### src/rtl/game_pkg.sv
// Shared constants and helpers for the memory-game datapath.
// Latency: n/a (package only).
// Backpressure: n/a.
//
// Contents:
//   N_ROUNDS_DEF - default number of rounds in a full game
//   KEY_W        - width of the key / LED buses
//   LFSR_SEED    - value the sequence generator restarts from on async reset
//   LFSR_TAPS    - feedback mask for taps 16,14,13,11 (bit positions 15,13,12,10)
//   key_onehot() - maps a 2-bit sequence element to its one-hot key/LED pattern
package game_pkg;

  localparam int N_ROUNDS_DEF = 16;
  localparam int KEY_W        = 4;

  localparam logic [15:0] LFSR_SEED = 16'hACE1;
  localparam logic [15:0] LFSR_TAPS = 16'hB400;

  function automatic logic [KEY_W-1:0] key_onehot(input logic [1:0] v);
    return {{(KEY_W-1){1'b0}}, 1'b1} << v;
  endfunction

endpackage

### src/rtl/game_datapath_lfsr16.sv
// 16-bit Fibonacci LFSR that free-runs every cycle; supplies random pairs.
// Latency: new value every clock; output is the current register value.
// Backpressure: none, it never stalls; only the async reset reseeds it.
//
// Ports:
//   clock  - system clock
//   reset  - asynchronous active-high, reloads LFSR_SEED
//   o_lfsr - current 16-bit LFSR state
module lfsr16
  import game_pkg::*;
(
  input  logic        clock,
  input  logic        reset,
  output logic [15:0] o_lfsr
);

  logic [15:0] r_lfsr;
  logic        w_fb;

  // Shift toward the MSB; the XOR of the tapped bits enters at bit 0.
  assign w_fb = ^(r_lfsr & LFSR_TAPS);

  always_ff @(posedge clock or posedge reset) begin
    if (reset) begin
      r_lfsr <= LFSR_SEED;
    end else begin
      r_lfsr <= {r_lfsr[14:0], w_fb};
    end
  end

  assign o_lfsr = r_lfsr;

endmodule

### src/rtl/game_datapath.sv
// Memory-game datapath: sequence store/display, key capture and checking, timeout, round/score.
// Latency: status flags are registered (visible the cycle after the causing edge); match/win/leds/hex are combinational.
// Backpressure: none; the controller sequences commands and reads the status flags directly.
//
// Ports:
//   clock, reset        - system clock, asynchronous active-high reset
//   r1, r2              - game reset / round reset commands (r1 has priority)
//   e1, e2, e3, e4      - setup, user-play, FPGA-play and check enables (at most one at a time)
//   sel                 - hex_value select: 1 = score, 0 = round number (1-based)
//   keys                - debounced one-cycle key pulses
//   sw_level            - difficulty switches, latched during setup
//   end_fpga, end_user, end_time - sticky per-round status flags, cleared by r2
//   win, match          - last round reached / user entry correct
//   leds                - one-hot LED drive (sequence display or key echo)
//   hex_value           - binary value for the external 7-segment decoder
module game_datapath
  import game_pkg::*;
#(
  parameter int N_ROUNDS     = N_ROUNDS_DEF,
  parameter int DISP_TICKS   = 25_000_000,
  parameter int GAP_TICKS    = 12_500_000,
  parameter int BASE_TIMEOUT = 250_000_000
) (
  input  logic             clock,
  input  logic             reset,
  input  logic             r1,
  input  logic             r2,
  input  logic             e1,
  input  logic             e2,
  input  logic             e3,
  input  logic             e4,
  input  logic             sel,
  input  logic [KEY_W-1:0] keys,
  input  logic [1:0]       sw_level,
  output logic             end_fpga,
  output logic             end_user,
  output logic             end_time,
  output logic             win,
  output logic             match,
  output logic [KEY_W-1:0] leds,
  output logic [7:0]       hex_value
);

  // Sizing. N_ROUNDS must be at least 2; GAP_TICKS at least 1.
  localparam int SEQ_W  = 2 * N_ROUNDS;
  localparam int RND_W  = $clog2(N_ROUNDS);
  localparam int IDX_W  = $clog2(N_ROUNDS + 1);
  localparam int ELEM_T = DISP_TICKS + GAP_TICKS;
  localparam int TCK_W  = $clog2(ELEM_T);
  localparam int TMR_W  = $clog2(BASE_TIMEOUT + 1);

  localparam logic [TMR_W-1:0] TMO_BASE = TMR_W'(BASE_TIMEOUT);
  localparam logic [TCK_W-1:0] TCK_DISP = TCK_W'(DISP_TICKS);
  localparam logic [TCK_W-1:0] TCK_LAST = TCK_W'(ELEM_T - 1);
  localparam logic [RND_W-1:0] RND_LAST = RND_W'(N_ROUNDS - 1);

  // ------------------------------------------------------------------
  // Random source
  // ------------------------------------------------------------------
  logic [15:0] w_lfsr;
  logic        w_unused_lfsr;

  lfsr16 u_lfsr (
    .clock  (clock),
    .reset  (reset),
    .o_lfsr (w_lfsr)
  );

  // Only the two low bits feed the sequence.
  assign w_unused_lfsr = ^w_lfsr[15:2];

  // ------------------------------------------------------------------
  // State
  // ------------------------------------------------------------------
  // Element i of the sequence lives in r_seq[2i+1:2i]; element 0 is the
  // pair shifted in last during setup.
  logic [SEQ_W-1:0] r_seq;
  logic [1:0]       r_level;
  logic [RND_W-1:0] r_round;
  logic [7:0]       r_score;

  logic [IDX_W-1:0] r_fpga_idx;
  logic [IDX_W-1:0] r_user_idx;
  logic [TCK_W-1:0] r_tick;
  logic [TMR_W-1:0] r_timer;
  logic             r_err;
  logic             r_end_fpga;
  logic             r_end_user;
  logic             r_end_time;

  logic             w_play;
  logic [IDX_W-1:0] w_target;
  logic [1:0]       w_fpga_elem;
  logic [1:0]       w_user_elem;
  logic             w_key_vld;
  logic [TMR_W-1:0] w_limit;
  logic             w_match;

  // Enables are only honoured when no reset command is present.
  assign w_play = ~r1 & ~r2;

  // Number of elements in the current round.
  assign w_target = IDX_W'(r_round) + IDX_W'(1);

  // Timeout halves with each difficulty level.
  assign w_limit = TMO_BASE >> r_level;

  // Any nonzero key pattern is a press; presses after the round is
  // complete, or outside user play, are dropped.
  assign w_key_vld = w_play & e2 & ~r_end_user & (|keys);

  // Element lookup for the display pointer and the user pointer. Pointers
  // can reach N_ROUNDS (one past the last element); those cycles are gated
  // by the end flags, so the mux default is never shown.
  always_comb begin
    w_fpga_elem = 2'd0;
    w_user_elem = 2'd0;
    for (int i = 0; i < N_ROUNDS; i++) begin
      if (r_fpga_idx == IDX_W'(i)) w_fpga_elem = r_seq[2*i +: 2];
      if (r_user_idx == IDX_W'(i)) w_user_elem = r_seq[2*i +: 2];
    end
  end

  // ------------------------------------------------------------------
  // Game-level state: sequence, level, round, score
  // ------------------------------------------------------------------
  always_ff @(posedge clock or posedge reset) begin
    if (reset) begin
      r_seq   <= '0;
      r_level <= 2'd0;
      r_round <= '0;
      r_score <= 8'd0;
    end else if (r1) begin
      r_seq   <= '0;
      r_level <= 2'd0;
      r_round <= '0;
      r_score <= 8'd0;
    end else if (r2) begin
      if (r_round != RND_LAST) r_round <= r_round + RND_W'(1);
    end else begin
      if (e1) begin
        // Setup length decides which LFSR pairs end up in the sequence.
        r_level <= sw_level;
        r_seq   <= {r_seq[SEQ_W-3:0], w_lfsr[1:0]};
      end
      if (e4 && w_match && (r_score != 8'hFF)) begin
        r_score <= r_score + 8'd1;
      end
    end
  end

  // ------------------------------------------------------------------
  // Per-round state: display, key capture, timeout
  // r2 clears it even when r1 is also asserted, so r1+r2 together starts
  // a fresh game at round 0 with clean counters.
  // ------------------------------------------------------------------
  always_ff @(posedge clock or posedge reset) begin
    if (reset) begin
      r_fpga_idx <= '0;
      r_user_idx <= '0;
      r_tick     <= '0;
      r_timer    <= '0;
      r_err      <= 1'b0;
      r_end_fpga <= 1'b0;
      r_end_user <= 1'b0;
      r_end_time <= 1'b0;
    end else if (r2) begin
      r_fpga_idx <= '0;
      r_user_idx <= '0;
      r_tick     <= '0;
      r_timer    <= '0;
      r_err      <= 1'b0;
      r_end_fpga <= 1'b0;
      r_end_user <= 1'b0;
      r_end_time <= 1'b0;
    end else if (!r1) begin
      // Sequence display: DISP_TICKS lit, GAP_TICKS dark per element.
      if (e3 && !r_end_fpga) begin
        if (r_tick == TCK_LAST) begin
          r_tick     <= '0;
          r_fpga_idx <= r_fpga_idx + IDX_W'(1);
          if ((r_fpga_idx + IDX_W'(1)) >= w_target) r_end_fpga <= 1'b1;
        end else begin
          r_tick <= r_tick + TCK_W'(1);
        end
      end

      if (e2) begin
        // Timer parks once the limit is reached; the flag then holds.
        if (!r_end_time) begin
          r_timer <= r_timer + TMR_W'(1);
          if ((r_timer + TMR_W'(1)) >= w_limit) r_end_time <= 1'b1;
        end
        // Key capture is independent of the timeout, so a press on the
        // limit cycle still counts.
        if (w_key_vld) begin
          if (keys != key_onehot(w_user_elem)) r_err <= 1'b1;
          r_user_idx <= r_user_idx + IDX_W'(1);
          if ((r_user_idx + IDX_W'(1)) >= w_target) r_end_user <= 1'b1;
        end
      end
    end
  end

  // ------------------------------------------------------------------
  // Outputs
  // ------------------------------------------------------------------
  assign w_match   = r_end_user & ~r_err;
  assign match     = w_match;
  assign win       = (r_round == RND_LAST);
  assign end_fpga  = r_end_fpga;
  assign end_user  = r_end_user;
  assign end_time  = r_end_time;
  assign hex_value = sel ? r_score : (8'(r_round) + 8'd1);

  // LEDs are combinational; forced dark while reset is held so an async
  // reset blanks them immediately even if an enable is still high.
  always_comb begin
    leds = '0;
    if (!reset && w_play) begin
      if (e3 && !r_end_fpga && (r_tick < TCK_DISP)) begin
        leds = key_onehot(w_fpga_elem);
      end else if (w_key_vld) begin
        leds = keys;
      end
    end
  end

endmodule

### config.mk
export PLATFORM = ihp-sg13g2
export DESIGN_NAME = game_datapath
export DESIGN_NICKNAME = d
export VERILOG_FILES = /design/src/rtl/game_pkg.sv /design/src/rtl/game_datapath_lfsr16.sv /design/src/rtl/game_datapath.sv
export SDC_FILE = /design/constraint.sdc
export NUM_CORES = 1
export LEC_CHECK = 0
export BUFFER_PORTS_ARGS = -buffer_cell sg13g2_buf_1
export CORE_MARGIN = 30
export CORE_UTILIZATION = 35
export CTS_BUF_LIST = sg13g2_buf_4 sg13g2_buf_8
export DETAILED_ROUTE_END_ITERATION = 8
export GPL_ROUTABILITY_DRIVEN = 0
export MAX_ROUTING_LAYER = Metal4
export PLACE_DENSITY = 0.47
export SLEW_MARGIN = 0
export SYNTH_ARGS = -nofsm -noshare
export SYNTH_HDL_FRONTEND = slang
export SYNTH_HIERARCHICAL = 1
export SYNTH_SLANG_ARGS = --single-unit
### constraint.sdc
create_clock -name clock -period 3.7 [get_ports clock]
set_input_delay 0.37 -clock clock [delete_from_list [all_inputs] [get_ports clock]]
set_output_delay 0.37 -clock clock [all_outputs]
set_load 0.1 [all_outputs]
### ihp-sg13g2_excerpts/config.mk
# From ihp-sg13g2/config.mk (excerpt)
# The design's config.mk overrides what is set with ?=.
export DONT_USE_CELLS += \
sg13g2_lgcp_1 \
sg13g2_sighold \
sg13g2_slgcp_1 \
sg13g2_dfrbp_2
export IO_PLACER_V ?= Metal2
export IO_PLACER_H ?= Metal3
export CORE_MARGIN ?= 17.5
export PLACE_DENSITY ?= 0.65
export MIN_ROUTING_LAYER    ?= Metal2
export MAX_ROUTING_LAYER    ?= Metal5
### ihp-sg13g2_excerpts/tech.lef
# From ihp-sg13g2/lef/sg13g2_tech.lef (excerpt)
LAYER Metal2
  TYPE ROUTING ;
  DIRECTION VERTICAL ;
  PITCH 0.48 ;
  WIDTH 0.20 ;
END Metal2
LAYER Metal3
  TYPE ROUTING ;
  DIRECTION HORIZONTAL ;
  PITCH 0.42 ;
  WIDTH 0.20 ;
END Metal3
LAYER Metal4
  TYPE ROUTING ;
  DIRECTION VERTICAL ;
  PITCH 0.48 ;
  WIDTH 0.20 ;
END Metal4
LAYER Metal5
  TYPE ROUTING ;
  DIRECTION HORIZONTAL ;
  PITCH 0.42 ;
  WIDTH 0.20 ;
END Metal5
# From ihp-sg13g2/lef/sg13g2_stdcell.lef (excerpt)
SITE CoreSite
  CLASS CORE ;
  SIZE 0.48 BY 3.78 ;
END CoreSite
### ihp-sg13g2_excerpts/setRC.tcl
# From ihp-sg13g2/setRC.tcl (excerpt)
# Resistance in kohm and capacitance in pF, per um of wire. Final timing uses extracted values instead.
set_layer_rc -layer Metal2 -resistance 2.53519E-03 -capacitance 1.69121E-04
set_layer_rc -layer Metal3 -resistance 1.54329E-03 -capacitance 1.82832E-04
set_layer_rc -layer Metal4 -resistance 6.31424E-04 -capacitance 1.66454E-04
set_layer_rc -layer Metal5 -resistance 6.84051E-04 -capacitance 8.57431E-05
set_wire_rc -signal -resistance 2.07259E-03 -capacitance 1.73072E-04
set_wire_rc -clock -resistance 2.48603E-03 -capacitance 1.44812E-04
### ihp-sg13g2_excerpts/cells.lib
/* Excerpt of the cell library that the flow read, with its values unchanged. It holds, for a
   selection of cell families, the type with the most instances after synthesis of run 1. It also
   covers part of the worst setup path after layout of run 1. Delay tables are given for some arcs
   of that path, cut to the rows and columns near its slews and loads. Of an arc's conditions, only
   those that set its delay on the path are kept. The other tables are samples, cut to their first
   index points. Everything else is left out. */
/* ihp-sg13g2/lib/sg13g2_stdcell_typ_1p20V_25C.lib */
library (sg13g2_stdcell_typ_1p20V_25C) {
  delay_model : table_lookup;
  capacitive_load_unit (1,pf);
  leakage_power_unit : "1pW";
  time_unit : "1ns";
  voltage_unit : "1V";
  input_threshold_pct_fall : 50;
  input_threshold_pct_rise : 50;
  nom_temperature : 25;
  nom_voltage : 1.2;
  output_threshold_pct_fall : 50;
  output_threshold_pct_rise : 50;
  slew_lower_threshold_pct_fall : 20;
  slew_lower_threshold_pct_rise : 20;
  slew_upper_threshold_pct_fall : 80;
  slew_upper_threshold_pct_rise : 80;
  operating_conditions (sg13g2_stdcell_typ_1p20V_25C) {
    process : 1;
    temperature : 25;
    voltage : 1.2;
  }
  power_lut_template (POWER_7x7ds1) {
    variable_1 : input_transition_time;
    variable_2 : total_output_net_capacitance;
  }
  lu_table_template (TIMING_DELAY_7x7ds1) {
    variable_1 : input_net_transition;
    variable_2 : total_output_net_capacitance;
  }
  power_lut_template (passive_POWER_7x1ds1) {
    variable_1 : input_transition_time;
  }
  cell (sg13g2_a221oi_1) {
    area : 14.5152;
    pin (Y) {
      direction : "output";
      function : "!((A1*A2)+(B1*B2)+C1)";
      timing () {
        related_pin : "B1";
        timing_sense : negative_unate;
        timing_type : combinational;
        when : "(A1 * !A2 * B2 * !C1)";
        cell_fall (TIMING_DELAY_7x7ds1) {
          index_1 ("0.0186, 0.0966");
          index_2 ("0.001, 0.0234");
          values ( \
            "0.0456987, 0.140543", \
            "0.0772352, 0.182867" \
          );
        }
      }
    }
    pin (A1) {
      direction : "input";
      capacitance : 0.00296655;
    }
    pin (A2) {
      direction : "input";
      capacitance : 0.00300247;
    }
    pin (B1) {
      direction : "input";
      capacitance : 0.00292453;
    }
    pin (B2) {
      direction : "input";
      capacitance : 0.00302059;
    }
    pin (C1) {
      direction : "input";
      capacitance : 0.0028559;
    }
  }
  cell (sg13g2_buf_1) {
    area : 7.2576;
    pin (X) {
      direction : "output";
      function : "A";
      timing () {
        related_pin : "A";
        timing_sense : positive_unate;
        timing_type : combinational;
        cell_rise (TIMING_DELAY_7x7ds1) {
          index_1 ("0.0186, 0.0966, 0.174, 0.3294");
          index_2 ("0.0234, 0.039, 0.0648, 0.108");
          values ( \
            "0.115315, 0.158891, 0.230819, 0.350969", \
            "0.149228, 0.192875, 0.26469, 0.385024", \
            "0.170779, 0.214343, 0.286279, 0.406452", \
            "0.202704, 0.246186, 0.317797, 0.437829" \
          );
        }
      }
    }
    pin (A) {
      direction : "input";
      capacitance : 0.00226339;
    }
  }
  cell (sg13g2_dfrbpq_1) {
    area : 48.9888;
    cell_leakage_power : 510.516;
    pin (Q) {
      direction : "output";
      function : "IQ";
      timing () {
        related_pin : "CLK";
        timing_sense : non_unate;
        timing_type : rising_edge;
        cell_rise (TIMING_DELAY_7x7ds1) {
          index_1 ("0.0186, 0.0966");
          index_2 ("0.0234, 0.039");
          values ( \
            "0.221556, 0.264872", \
            "0.259702, 0.303134" \
          );
        }
      }
    }
    pin (CLK) {
      direction : "input";
      capacitance : 0.00276968;
      internal_power () {
        rise_power (passive_POWER_7x1ds1) {
          index_1 ("0.0186, 0.0966");
          values ( \
            "0.0110468, 0.0106605" \
          );
        }
      }
    }
    pin (D) {
      direction : "input";
      capacitance : 0.00141962;
    }
    pin (RESET_B) {
      direction : "input";
      capacitance : 0.00508666;
    }
    ff (IQ,IQN) {
      clear : "RESET_B'";
      clocked_on : "CLK";
      next_state : "D";
    }
  }
  cell (sg13g2_nand2_1) {
    area : 7.2576;
    cell_leakage_power : 81.2456;
    pin (Y) {
      direction : "output";
      function : "!(A*B)";
      timing () {
        related_pin : "B";
        timing_sense : negative_unate;
        timing_type : combinational;
        cell_fall (TIMING_DELAY_7x7ds1) {
          index_1 ("0.0186, 0.0966, 0.174");
          index_2 ("0.001, 0.0234");
          values ( \
            "0.0350609, 0.128175", \
            "0.0596944, 0.16506", \
            "0.0739712, 0.196359" \
          );
        }
      }
      internal_power () {
        related_pin : "B";
        rise_power (POWER_7x7ds1) {
          index_1 ("0.0186, 0.0966");
          index_2 ("0.001, 0.0234, 0.039");
          values ( \
            "0.00191815, 0.00206323, 0.00203896", \
            "0.00176814, 0.00192937, 0.00193448" \
          );
        }
      }
    }
    pin (A) {
      direction : "input";
      capacitance : 0.00288593;
    }
    pin (B) {
      direction : "input";
      capacitance : 0.00297812;
    }
  }
  cell (sg13g2_nor2_1) {
    area : 7.2576;
    cell_leakage_power : 82.9235;
    pin (Y) {
      direction : "output";
      function : "!(A+B)";
      timing () {
        related_pin : "B";
        timing_sense : negative_unate;
        timing_type : combinational;
        cell_rise (TIMING_DELAY_7x7ds1) {
          index_1 ("0.0186, 0.0966");
          index_2 ("0.001, 0.0234");
          values ( \
            "0.0354437, 0.167884", \
            "0.0583183, 0.203188" \
          );
        }
      }
    }
    pin (A) {
      direction : "input";
      capacitance : 0.00304068;
    }
    pin (B) {
      direction : "input";
      capacitance : 0.00291906;
    }
  }
}
# The excerpt's cells in the synthesized netlist of run 1
[synth_cell_usage]
columns = ["cell", "n", "area_um2"]
rows = [
  ["nand2_1", 131, 950.7],
  ["dfrbpq_1", 130, 6368.5],
  ["nor2_1", 106, 769.3],
  ["buf_1", 67, 486.3],
  ["a221oi_1", 21, 304.8],
  ["types not in the excerpt (32)", 539, 5963.3],
  ["all cells", 994, 14843.0],
]

# Worst setup path after layout of run 1, arc by arc
# Loads are pin plus wire capacitance. Wire resistance can move a delay away from a plain table lookup.
[layout_launch]
kind = "flip-flop to output port"
launch_clock_arrival_ns = 0.2977
[layout_path_arcs]
columns = ["cell", "pins", "edges", "wire_delay_in_ns", "in_slew_ns", "fanout", "load_cap_pF", "arc_delay_ns", "t_out_ns"]
rows = [
  ["dfrbpq_1", "CLK to Q", "rise to rise", 0.0000, 0.0239, 8, 0.0372, 0.2620, 0.5597],
  ["buf_1", "A to X", "rise to rise", 0.0008, 0.1558, 8, 0.0422, 0.2178, 0.7782],
  ["buf_1", "A to X", "rise to rise", 0.0006, 0.1774, 7, 0.0387, 0.2139, 0.9928],
  ["and2_1", "B to X", "rise to rise", 0.0002, 0.1633, 5, 0.0212, 0.1835, 1.1766],
  ["nand2_1", "B to Y", "rise to fall", 0.0001, 0.0973, 1, 0.0039, 0.0734, 1.2501],
  ["o21ai_1", "B1 to Y", "fall to rise", 0.0000, 0.0441, 1, 0.0035, 0.0433, 1.2935],
  ["a221oi_1", "B1 to Y", "rise to fall", 0.0000, 0.0758, 1, 0.0043, 0.0841, 1.3775],
  ["nand2b_1", "A_N to Y", "fall to fall", 0.0000, 0.0848, 1, 0.0034, 0.1006, 1.4782],
  ["a21oi_1", "A1 to Y", "fall to rise", 0.0000, 0.0448, 4, 0.0190, 0.1631, 1.6413],
  ["a22oi_1", "A1 to Y", "rise to fall", 0.0007, 0.1826, 1, 0.0035, 0.1122, 1.7541],
  ["nor2_1", "B to Y", "fall to rise", 0.0000, 0.0747, 1, 0.0049, 0.0765, 1.8306],
  ["buf_1", "A to X", "rise to rise", 0.0000, 0.0667, 1, 0.1056, 0.3639, 2.1946],
]
[layout_capture]
arrival_ns = 2.1963
required_ns = 3.3300
path_slack_ns = 1.1337

==> key figures, run 1 <==
Cells and area
  – Layout cell share with drive strength beyond 1: 5.61%
  – Multi-input gate area: 0.00728 mm2
  – Layout Cells excl Fill: 1,070
  – Design area: 0.0159 mm2
  – Final core occ: 38.0%
  – FF+latch area: 0.00637 mm2
  – FILL cells: 2,687
  – Area grow syn2layout: 7.45%
  – N_diodes: 0
  – NumNets Final: 1,085

Die
  – Initial Util: 35.3%
  – Die X: 266 um
  – Row count: 54
  – Core area: 0.0419 mm2
  – Die Area: 0.0706 mm2
  – I/O pin count: 32
  – Die H: 266 um
  – Tap Cells: 0

Worst setup path
  – Required @ worst endpoint: 3330 ps
  – R2r worst-path depth: 10
  – Critical Path End Type: output pin
  – Crit Path Max Fanout: 8
  – Reg-to-Reg Start: r_timer[6]
  – CP max stage delay: 360 ps
  – Worst R2R Setup Slack: 1440 ps
  – Crit path arrival time: 2200 ps
  – Slowest-stage cell, CP: buf_1
  – Critical Setup Path Class: reg -> out
  – Critical Path Start Type: flip-flop
  – Reg-to-Reg End: end_time
  – Crit-path cells: buf_1 > buf_1 > and2_1 > nand2_1 > o21ai_1 > a221oi_1 > nand2b_1 > a21oi_1 > a22oi_1 > nor2_1 > buf_1
  – Worst path most repeated cell: buf_1

Power
  – Peak VDD IR: 7.18 mV
  – Sequential power share: 54.5%
  – Net Sw Frac: 16.9%
  – Clock Power Share: 41.3%
  – Pint: 2.91 mW
  – Static Leak: 1690 nW
  – Net Switching: 0.592 mW
  – PwrDens: 220 mW/mm2
  – Comb power frac: 4.2%

Synthesis
  – Yosys warning count: 4
  – Avg Inst Size Synth: 15.0 um2
  – Mapped Nets: 1,005
  – Synthesized instance count: 990
  – Mapped Area: 0.0148 mm2

STA
  – # setup viols final: 0
  – Setup TNS: 0 ps
  – Worst slew pin tran: 435 ps
  – Count of pins over their slew limit: 0
  – RSZ-0062 raised after global routing: false
  – Fmax: 390 MHz
  – Max-fanout violation count: 1
  – Worst Clk Skew: 5.76 ps
  – Tcrit/Tclk final: 69.4%
  – Hold Vio Cnt, Final: 0
  – Worst slew margin: 82.7%
  – Final min period: 2570 ps

Drt
  – WL Metal3: 12.6 mm
  – Routed len/inst: 26.4 um
  – DRT Wirelength: 28.3 mm
  – Metal4 routed WL: 480 um
  – Pre-antenna DRT Iters: 4
  – DR vias/cell: 6.39
  – Vias: 6,841
  – DRT iter0 DRCs: 266
  – Routed length on Metal2: 15.2 mm
  – Post-DRT Antenna Nets: 0
  – DRC Markers: 0

Clocking
  – TritonCTS buffer count: 49
  – Clock Tree Buf Depth: 3
  – CTS tree: done
  – H-tree Lvls: 5
  – # clock sinks: 130
  – Post CTS Setup Buffer Count: 0
  – CTS root buffer: buf_8
  – CTS Hold Bufs: 0
  – CTS resizes: 0
  – Worst-skew pair later-pin latency: 300 ps
  – Worst-path clk slew: 20 ps

Min path
  – Hold_sp: u_lfsr/o_lfsr[6]
  – Hold crit path type: reg -> reg
  – WHS Endpoint: u_lfsr/o_lfsr[7]
  – Hold depth: 0

Run
  – Max cap viols: 0

Place
  – Detailed-placement wirelength estimate: 21.2 mm
  – IO buf count: 31
  – Placed cell area: 0.0148 mm2
  – Placed cells: 1,019

Global routing
  – Vias in the first global route: 7,300
  – Initial antenna violation count: 0
  – GRT overflow: 0
  – Largest net degree at the start of global routing: 17
  – Gr usage total: 7.60%
  – First-pass GRT wire length: 46.1 mm

Status
  – Violated checks: max-fanout violations
  – Status: finished with violations
power by group through the flow:
stage	clock [mW]	combinational (mW)	sequential, mW
final	1.45	0.149	1.91
after floorplan	0	0.105	1.93
after detailed placement	0	0.151	1.92
after CTS	1.47	0.152	1.91
after global placement	0	0.152	1.92
after global routing	1.54	0.167	1.91
state kept, by name, summed over array words and instances (netlist names):
signal / flops
r_round: 4
r_user_idx: 5
r_seq: 32
r_tick: 26
r_err: 1
r_level: 2
r_timer: 28
r_score: 8
end_user: 1
end_time: 1
r_fpga_idx: 5
end_fpga: 1
u_lfsr/o_lfsr: 16
metal layers:
metal	track usage, %	part of all wire [%]	up-vias
Metal4	0.0434	1.7	0
Metal1	-	-	3614
Metal2	13.5	54	3152
Metal5	-	0	-
Metal3	8.89	45	75
area by class of cell:
cell class | count | area share, %
Sequential cell | 130 | 40.0
Multi-Input combinational cell | 725 | 45.7
Clock inverter | 2 | 0.0684
Inverter | 48 | 1.72
Clock buffer | 49 | 7.26
Timing Repair Buffer | 116 | 5.29
metrics by stage:
stage / power (mW) / setup WS (ps) / hold WS, ps
final: 3.51 / 1130 / 192
after global routing: 3.62 / 883 / 193
after CTS: 3.53 / 1070 / 193
after detailed placement: 2.08 / 1420 / 186
after global placement: 2.08 / 1450 / 186
after floorplan: 2.04 / 1170 / 184
critical path, delay by kind of cell, from the launching register on:
family                 cells  cell delay [ps]
buffers and inverters      3              790
AOI/OAI and AO/OA          4              390
and+or+nand+nor            4              430
DFF                        1              260
placed cells by master, fill, tap and decap left out, drive strengths merged, types with 10 or more instances in the layout:
| master | instances |
|---|---|
| a21oi | 74 |
| a21o | 11 |
| xnor2 | 42 |
| mux2 | 15 |
| a221oi | 21 |
| and2 | 29 |
| or2 | 10 |
| nand2 | 131 |
| o21ai | 56 |
| xor2 | 40 |
| nor4 | 14 |
| nand3 | 50 |
| dfrbpq | 130 |
| inv | 50 |
| nor2b | 24 |
| a22oi | 16 |
| nor3 | 19 |
| nor2 | 106 |
| nand2b | 17 |
| buf | 165 |
| nand4 | 19 |
| and4 | 11 |
worst max path at each step:
stage	from	slack, ps	end	cells after the start
after CTS	r_fpga_idx[0]	1070	leds[3]	11
after global placement	r_fpga_idx[0]	1450	leds[3]	11
final	r_fpga_idx[0]	1130	leds[3]	11
after global routing	r_fpga_idx[0]	880	leds[1]	11
after detailed placement	r_fpga_idx[0]	1420	leds[3]	11
after floorplan	reset	1170	end_fpga	1
(Power assumes the default switching activity.)
==> inputs of run 2 (changes only) <==
- clock period: 3.7 -> 2.6 ns (I/O delays scaled with it)
==> key figures, run 2 (same netlist as run 1, synthesis figures left out) <==
Status
  – Status: finished with violations
  – Violated checks: max-fanout violations

STA
  – Worst slew pin tran: 445 ps
  – Hold Vio Cnt, Final: 0
  – Max-fanout violation count: 1
  – Setup TNS: 0 ps
  – Worst slew margin: 82.2%
  – Count of pins over their slew limit: 0
  – Fmax: 446 MHz
  – Hold Slack: 133 ps
  – Worst Clk Skew: 9.85 ps
  – # setup viols final: 0
  – RSZ-0062 raised after global routing: false
  – Worst Slack Setup Final: 358 ps
  – Final min period: 2240 ps
  – Tcrit/Tclk final: 86.2%

Worst setup path
  – Critical Setup Path Class: reg -> out
  – Reg-to-Reg End: end_time
  – Crit-path cells: buf_1 > mux2_1 > a221oi_1 > o21ai_1 > o21ai_1 > a21oi_1 > nor2b_1 > nand2b_1 > a21oi_1 > buf_2
  – Required @ worst endpoint: 2340 ps
  – CP max stage delay: 280 ps
  – Slowest-stage cell, CP: dfrbpq_1
  – Reg-to-Reg Start: r_timer[6]
  – Crit Path Max Fanout: 8
  – Worst R2R Setup Slack: 430 ps
  – Crit path arrival time: 1980 ps
  – Critical Path End Type: output pin
  – Critical Path Start Type: flip-flop
  – R2r worst-path depth: 10

Clocking
  – CTS tree: done
  – # clock sinks: 130
  – TritonCTS buffer count: 49
  – CTS root buffer: buf_8
  – CTS Hold Bufs: 0
  – Worst-path clk slew: 30 ps
  – Clock Tree Buf Depth: 3
  – Post CTS Setup Buffer Count: 0
  – Worst-skew pair later-pin latency: 310 ps
  – H-tree Lvls: 5
  – CTS resizes: 0

Min path
  – Hold crit path type: in -> reg
  – Hold_sp: sw_level[1]
  – Hold depth: 3
  – WHS Endpoint: r_level[1]

Drt
  – DRC Markers: 0
  – DR vias/cell: 6.32
  – Pre-antenna DRT Iters: 4
  – Vias: 6,772
  – Post-DRT Antenna Nets: 0
  – Routed len/inst: 26.2 um
  – DRT iter0 DRCs: 289
  – DRT Wirelength: 28.1 mm

Power
  – PwrDens: 312 mW/mm2
  – Peak VDD IR: 3.59 mV
  – Static Leak: 1680 nW

Place
  – Placed cells: 1,020
  – Worst slack at placement: 460 ps
  – Detailed-placement wirelength estimate: 21.2 mm
  – IO buf count: 31

Run
  – Max cap viols: 0

Die
  – Initial Util: 35.3%
  – Tap Cells: 0
  – I/O pin count: 32
  – Die H: 266 um
  – Die Area: 0.0706 mm2
  – Core area: 0.0419 mm2
  – Row count: 54
  – Die X: 266 um

Cells and area
  – NumNets Final: 1,086
  – Layout Cells excl Fill: 1,071
  – Commonest non-fill, non-tap cell in the layout: nand2_1
  – Layout cell share with drive strength beyond 1: 6.54%
  – Regs by FF count: r_seq x32, r_timer x28, r_tick x26
  – N_diodes: 0
  – Top reg by flops: r_seq
  – Max reg flops: 32
  – Area grow syn2layout: 7.63%
  – Most frequent cells in the layout: nand2_1, dfrbpq_1, buf_1

Global routing
  – GRT overflow: 0
  – Gr usage total: 7.53%
  – Initial antenna violation count: 0
  – First-pass GRT wire length: 45.6 mm
  – Largest net degree at the start of global routing: 17
  – Vias in the first global route: 7,144
-- run 2: cell count changes in the layout (fill, tap and decap cells not counted), sizes merged --
cell,previous run,this run
buf,165,166
-- run 2: power by group --
group	switching [mW]	internal, mW
clock	0.672	1.38
sequential	0.0110	2.71
combinational	0.151	0.0613
-- run 2: cell type report --
class	count	area [um2]
timing repair buffer	117	867
clock inverter	2	10.9
fill	2705	26000
multi-input combinational	725	7280
sequential	130	6370
clock buffer	49	1160
inverter	48	274
-- run 2: worst max path at each step --
stage,endpoint,slack (ps),startpoint,cells after the start
after floorplan,end_fpga,180,reset,1
after global placement,end_time,560,r_timer[6],10
after detailed placement,end_time,460,r_timer[6],10
after CTS,leds[0],330,r_fpga_idx[0],10
after global routing,leds[0],200,r_fpga_idx[0],10
final,leds[0],360,r_fpga_idx[0],10
-- run 2: per-stage QoR --
stage / total power [mW] / instance area [um2] / util (%)
final: 4.98 / 16000 / 38.0
after global routing: 5.14 / 16000 / 38.0
after CTS: 5.02 / 16000 / 38.0
after detailed placement: 2.96 / 14800 / 35.3
after global placement: 2.96 / 14800 / 35.3
after floorplan: 2.90 / 14800 / -
-- run 2: worst max-delay path, delay by kind of cell, from the launching register on --
kind	cells	cell delay [ps]
DFF	1	280
AOI/OAI and AO/OA	5	520
muxes	1	220
and+or+nand+nor	2	190
buffers and inverters	2	460
-- run 2: routing by layer --
layer / wire length, um / up-vias / GRT usage (%)
Metal4: 492 / 0 / 0.0124
Metal2: 15300 / 3067 / 13.3
Metal5: 0 / - / -
Metal3: 12300 / 92 / 8.91
Metal1: - / 3613 / -
==> inputs of run 3 (changes only) <==
- SYNTH_HIERARCHICAL: 1 -> unset
==> key figures, run 3 <==
STA
  – RSZ-0062 raised after global routing: false
  – Max-fanout violation count: 1
  – Worst Clk Skew: 8.30 ps
  – Hold Slack: 188 ps
  – Worst slew pin tran: 442 ps
  – # setup viols final: 0
  – Count of pins over their slew limit: 0
  – Tcrit/Tclk final: 84.7%
  – Final min period: 2200 ps
  – Worst slew margin: 82.4%
  – Fmax: 454 MHz
  – Setup TNS: 0 ps
  – Hold Vio Cnt, Final: 0

Clocking
  – Worst-path clk slew: 30 ps
  – Worst-skew pair later-pin latency: 300 ps
  – Clock Tree Buf Depth: 3
  – CTS Hold Bufs: 0
  – CTS tree: done
  – CTS root buffer: buf_8
  – H-tree Lvls: 5
  – Post CTS Setup Buffer Count: 0
  – TritonCTS buffer count: 49
  – CTS resizes: 0
  – # clock sinks: 130

Worst setup path
  – Slowest-stage cell, CP: dfrbpq_1
  – CP Buf/Inv Count: 3
  – Worst R2R Setup Slack: 490 ps
  – CP max stage delay: 270 ps
  – Reg-to-Reg End: end_time
  – Required @ worst endpoint: 2340 ps
  – Reg-to-Reg Start: r_timer[6]
  – Kind of cell adding the most delay to the critical path: buffers and inverters
  – Crit-path cells: buf_1 > buf_1 > mux2_1 > a21oi_1 > a21oi_1 > o21ai_1 > a22oi_1 > nor2_1 > buf_2
  – Crit Path Max Fanout: 8
  – Critical Path End Type: output pin
  – R2r worst-path depth: 11
  – Critical Path Start Type: flip-flop
  – Critical Setup Path Class: reg -> out
  – Crit path arrival time: 1940 ps

Min path
  – Hold_sp: sw_level[0]
  – WHS Endpoint: r_level[0]
  – Hold crit path type: in -> reg
  – Hold depth: 3

Cells and area
  – Regs by FF count: r_seq x32, r_timer x28, r_tick x26
  – Layout cell share with drive strength beyond 1: 6.04%
  – Max reg flops: 32
  – Design area: 0.0159 mm2
  – FILL cells: 2,697
  – Most frequent cells in the layout: nand2_1, dfrbpq_1, nor2_1
  – N_diodes: 0
  – NumNets Final: 1,092
  – Commonest non-fill, non-tap cell in the layout: nand2_1
  – Top reg by flops: r_seq
  – Area grow syn2layout: 8.32%

Die
  – Die H: 265 um
  – Initial Util: 35.2%
  – Row count: 54
  – Die Area: 0.0702 mm2
  – I/O pin count: 32
  – Die X: 265 um
  – Core area: 0.0417 mm2
  – Tap Cells: 0

Synthesis
  – Most frequent cells after synthesis: nand2_1, dfrbpq_1, nor2_1
  – Share of the synthesized area in the top cell type: 43.3%
  – Mapped Nets: 1,022
  – Largest area contributor in the netlist: dfrbpq_1
  – Synthesized instance count: 1,007
  – Yosys warning count: 1
  – Most numerous cell in the Yosys netlist: nand2_1
  – Register area share after synthesis: 43.3%
  – Flops & latches, synth: 130
  – Most used DFF post-synth: dfrbpq_1
  – Ranking of synthesized cells by area: dfrbpq_1, nand2_1, nor2_1, a21oi_1, xnor2_1
  – Avg Inst Size Synth: 14.6 um2
  – Mapped Area: 0.0147 mm2
  – Cell variety after synth: 34

Global routing
  – GRT overflow: 0
  – Initial antenna violation count: 0
  – First-pass GRT wire length: 46.3 mm
  – Largest net degree at the start of global routing: 17
  – Vias in the first global route: 7,134
  – Gr usage total: 7.68%

Drt
  – Pre-antenna DRT Iters: 4
  – DRC Markers: 0
  – Routed len/inst: 26.5 um
  – DRT Wirelength: 28.5 mm
  – Vias: 6,887
  – DR vias/cell: 6.39
  – Post-DRT Antenna Nets: 0
  – DRT iter0 DRCs: 313

Status
  – Violated checks: max-fanout violations
  – Status: finished with violations

Power
  – PwrDens: 314 mW/mm2
  – Peak VDD IR: 6.02 mV
  – Static Leak: 1670 nW

Place
  – Detailed-placement wirelength estimate: 21.5 mm
  – IO buf count: 31
  – Placed cell area: 0.0148 mm2

Run
  – Max cap viols: 0
run 3: cell families after synthesis:
logic type                after synthesis  share of synthesized area, %
AOI/OAI and AO/OA                     179                          12.0
xor gates and xnor gates               76                          7.51
buffers and inverters                 136                          6.79
DFF                                   130                          43.3
muxes                                  22                          3.40
and+or+nand+nor                       464                          27.0
run 3: per-layer routing:
layer / GRT usage (%) / up-vias / wire length (um)
Metal5: - / - / 0
Metal4: 0.0186 / 0 / 741
Metal3: 9.05 / 110 / 12800
Metal2: 13.6 / 3145 / 15000
Metal1: - / 3632 / -
run 3: tightest hold or removal path: cells and delay by family:
kind                   cells  cell delay (ps)
buffers and inverters      1               90
AOI/OAI and AO/OA          1               50
and+or+nand+nor            1               40
run 3: per-stage QoR:
| stage | total power, mW | utilization (%) | std cells | setup WS [ps] |
|---|---|---|---|---|
| finish | 4.99 | 38.1 | 1077 | 397 |
| detailed placement | 2.97 | 35.3 | 1026 | 572 |
| global placement | 2.97 | 35.3 | 1026 | 573 |
| CTS | 5.03 | 38.1 | 1077 | 374 |
| floorplan | 2.90 | - | 1007 | 418 |
| global route | 5.15 | 38.1 | 1077 | 227 |
run 3: area by class of cell:
cell class / count / area (um2) / share of cell area [%]
inverter: 45 / 247 / 1.55
multi-input combinational: 741 / 7330 / 46.0
sequential: 130 / 6370 / 40.0
timing repair buffer: 110 / 807 / 5.07
clock inverter: 2 / 10.9 / 0.0684
clock buffer: 49 / 1160 / 7.26
run 3: worst max-delay path by stage:
stage                  startpoint    endpoint  slack, ps  depth (start not counted)
finish              r_fpga_idx[3]     leds[2]        400                          9
CTS                 r_fpga_idx[3]     leds[2]        370                          9
detailed placement     r_timer[6]    end_time        570                         11
global placement       r_timer[6]    end_time        570                         10
global route        r_fpga_idx[3]     leds[2]        230                          9
floorplan                end_user  r_score[5]        420                          8
run 3: power by group:
group          switching [mW]  internal [mW]
Combinational           0.154         0.0686
Clock                   0.668           1.38
Sequential             0.0146           2.71
Total                   0.837           4.15
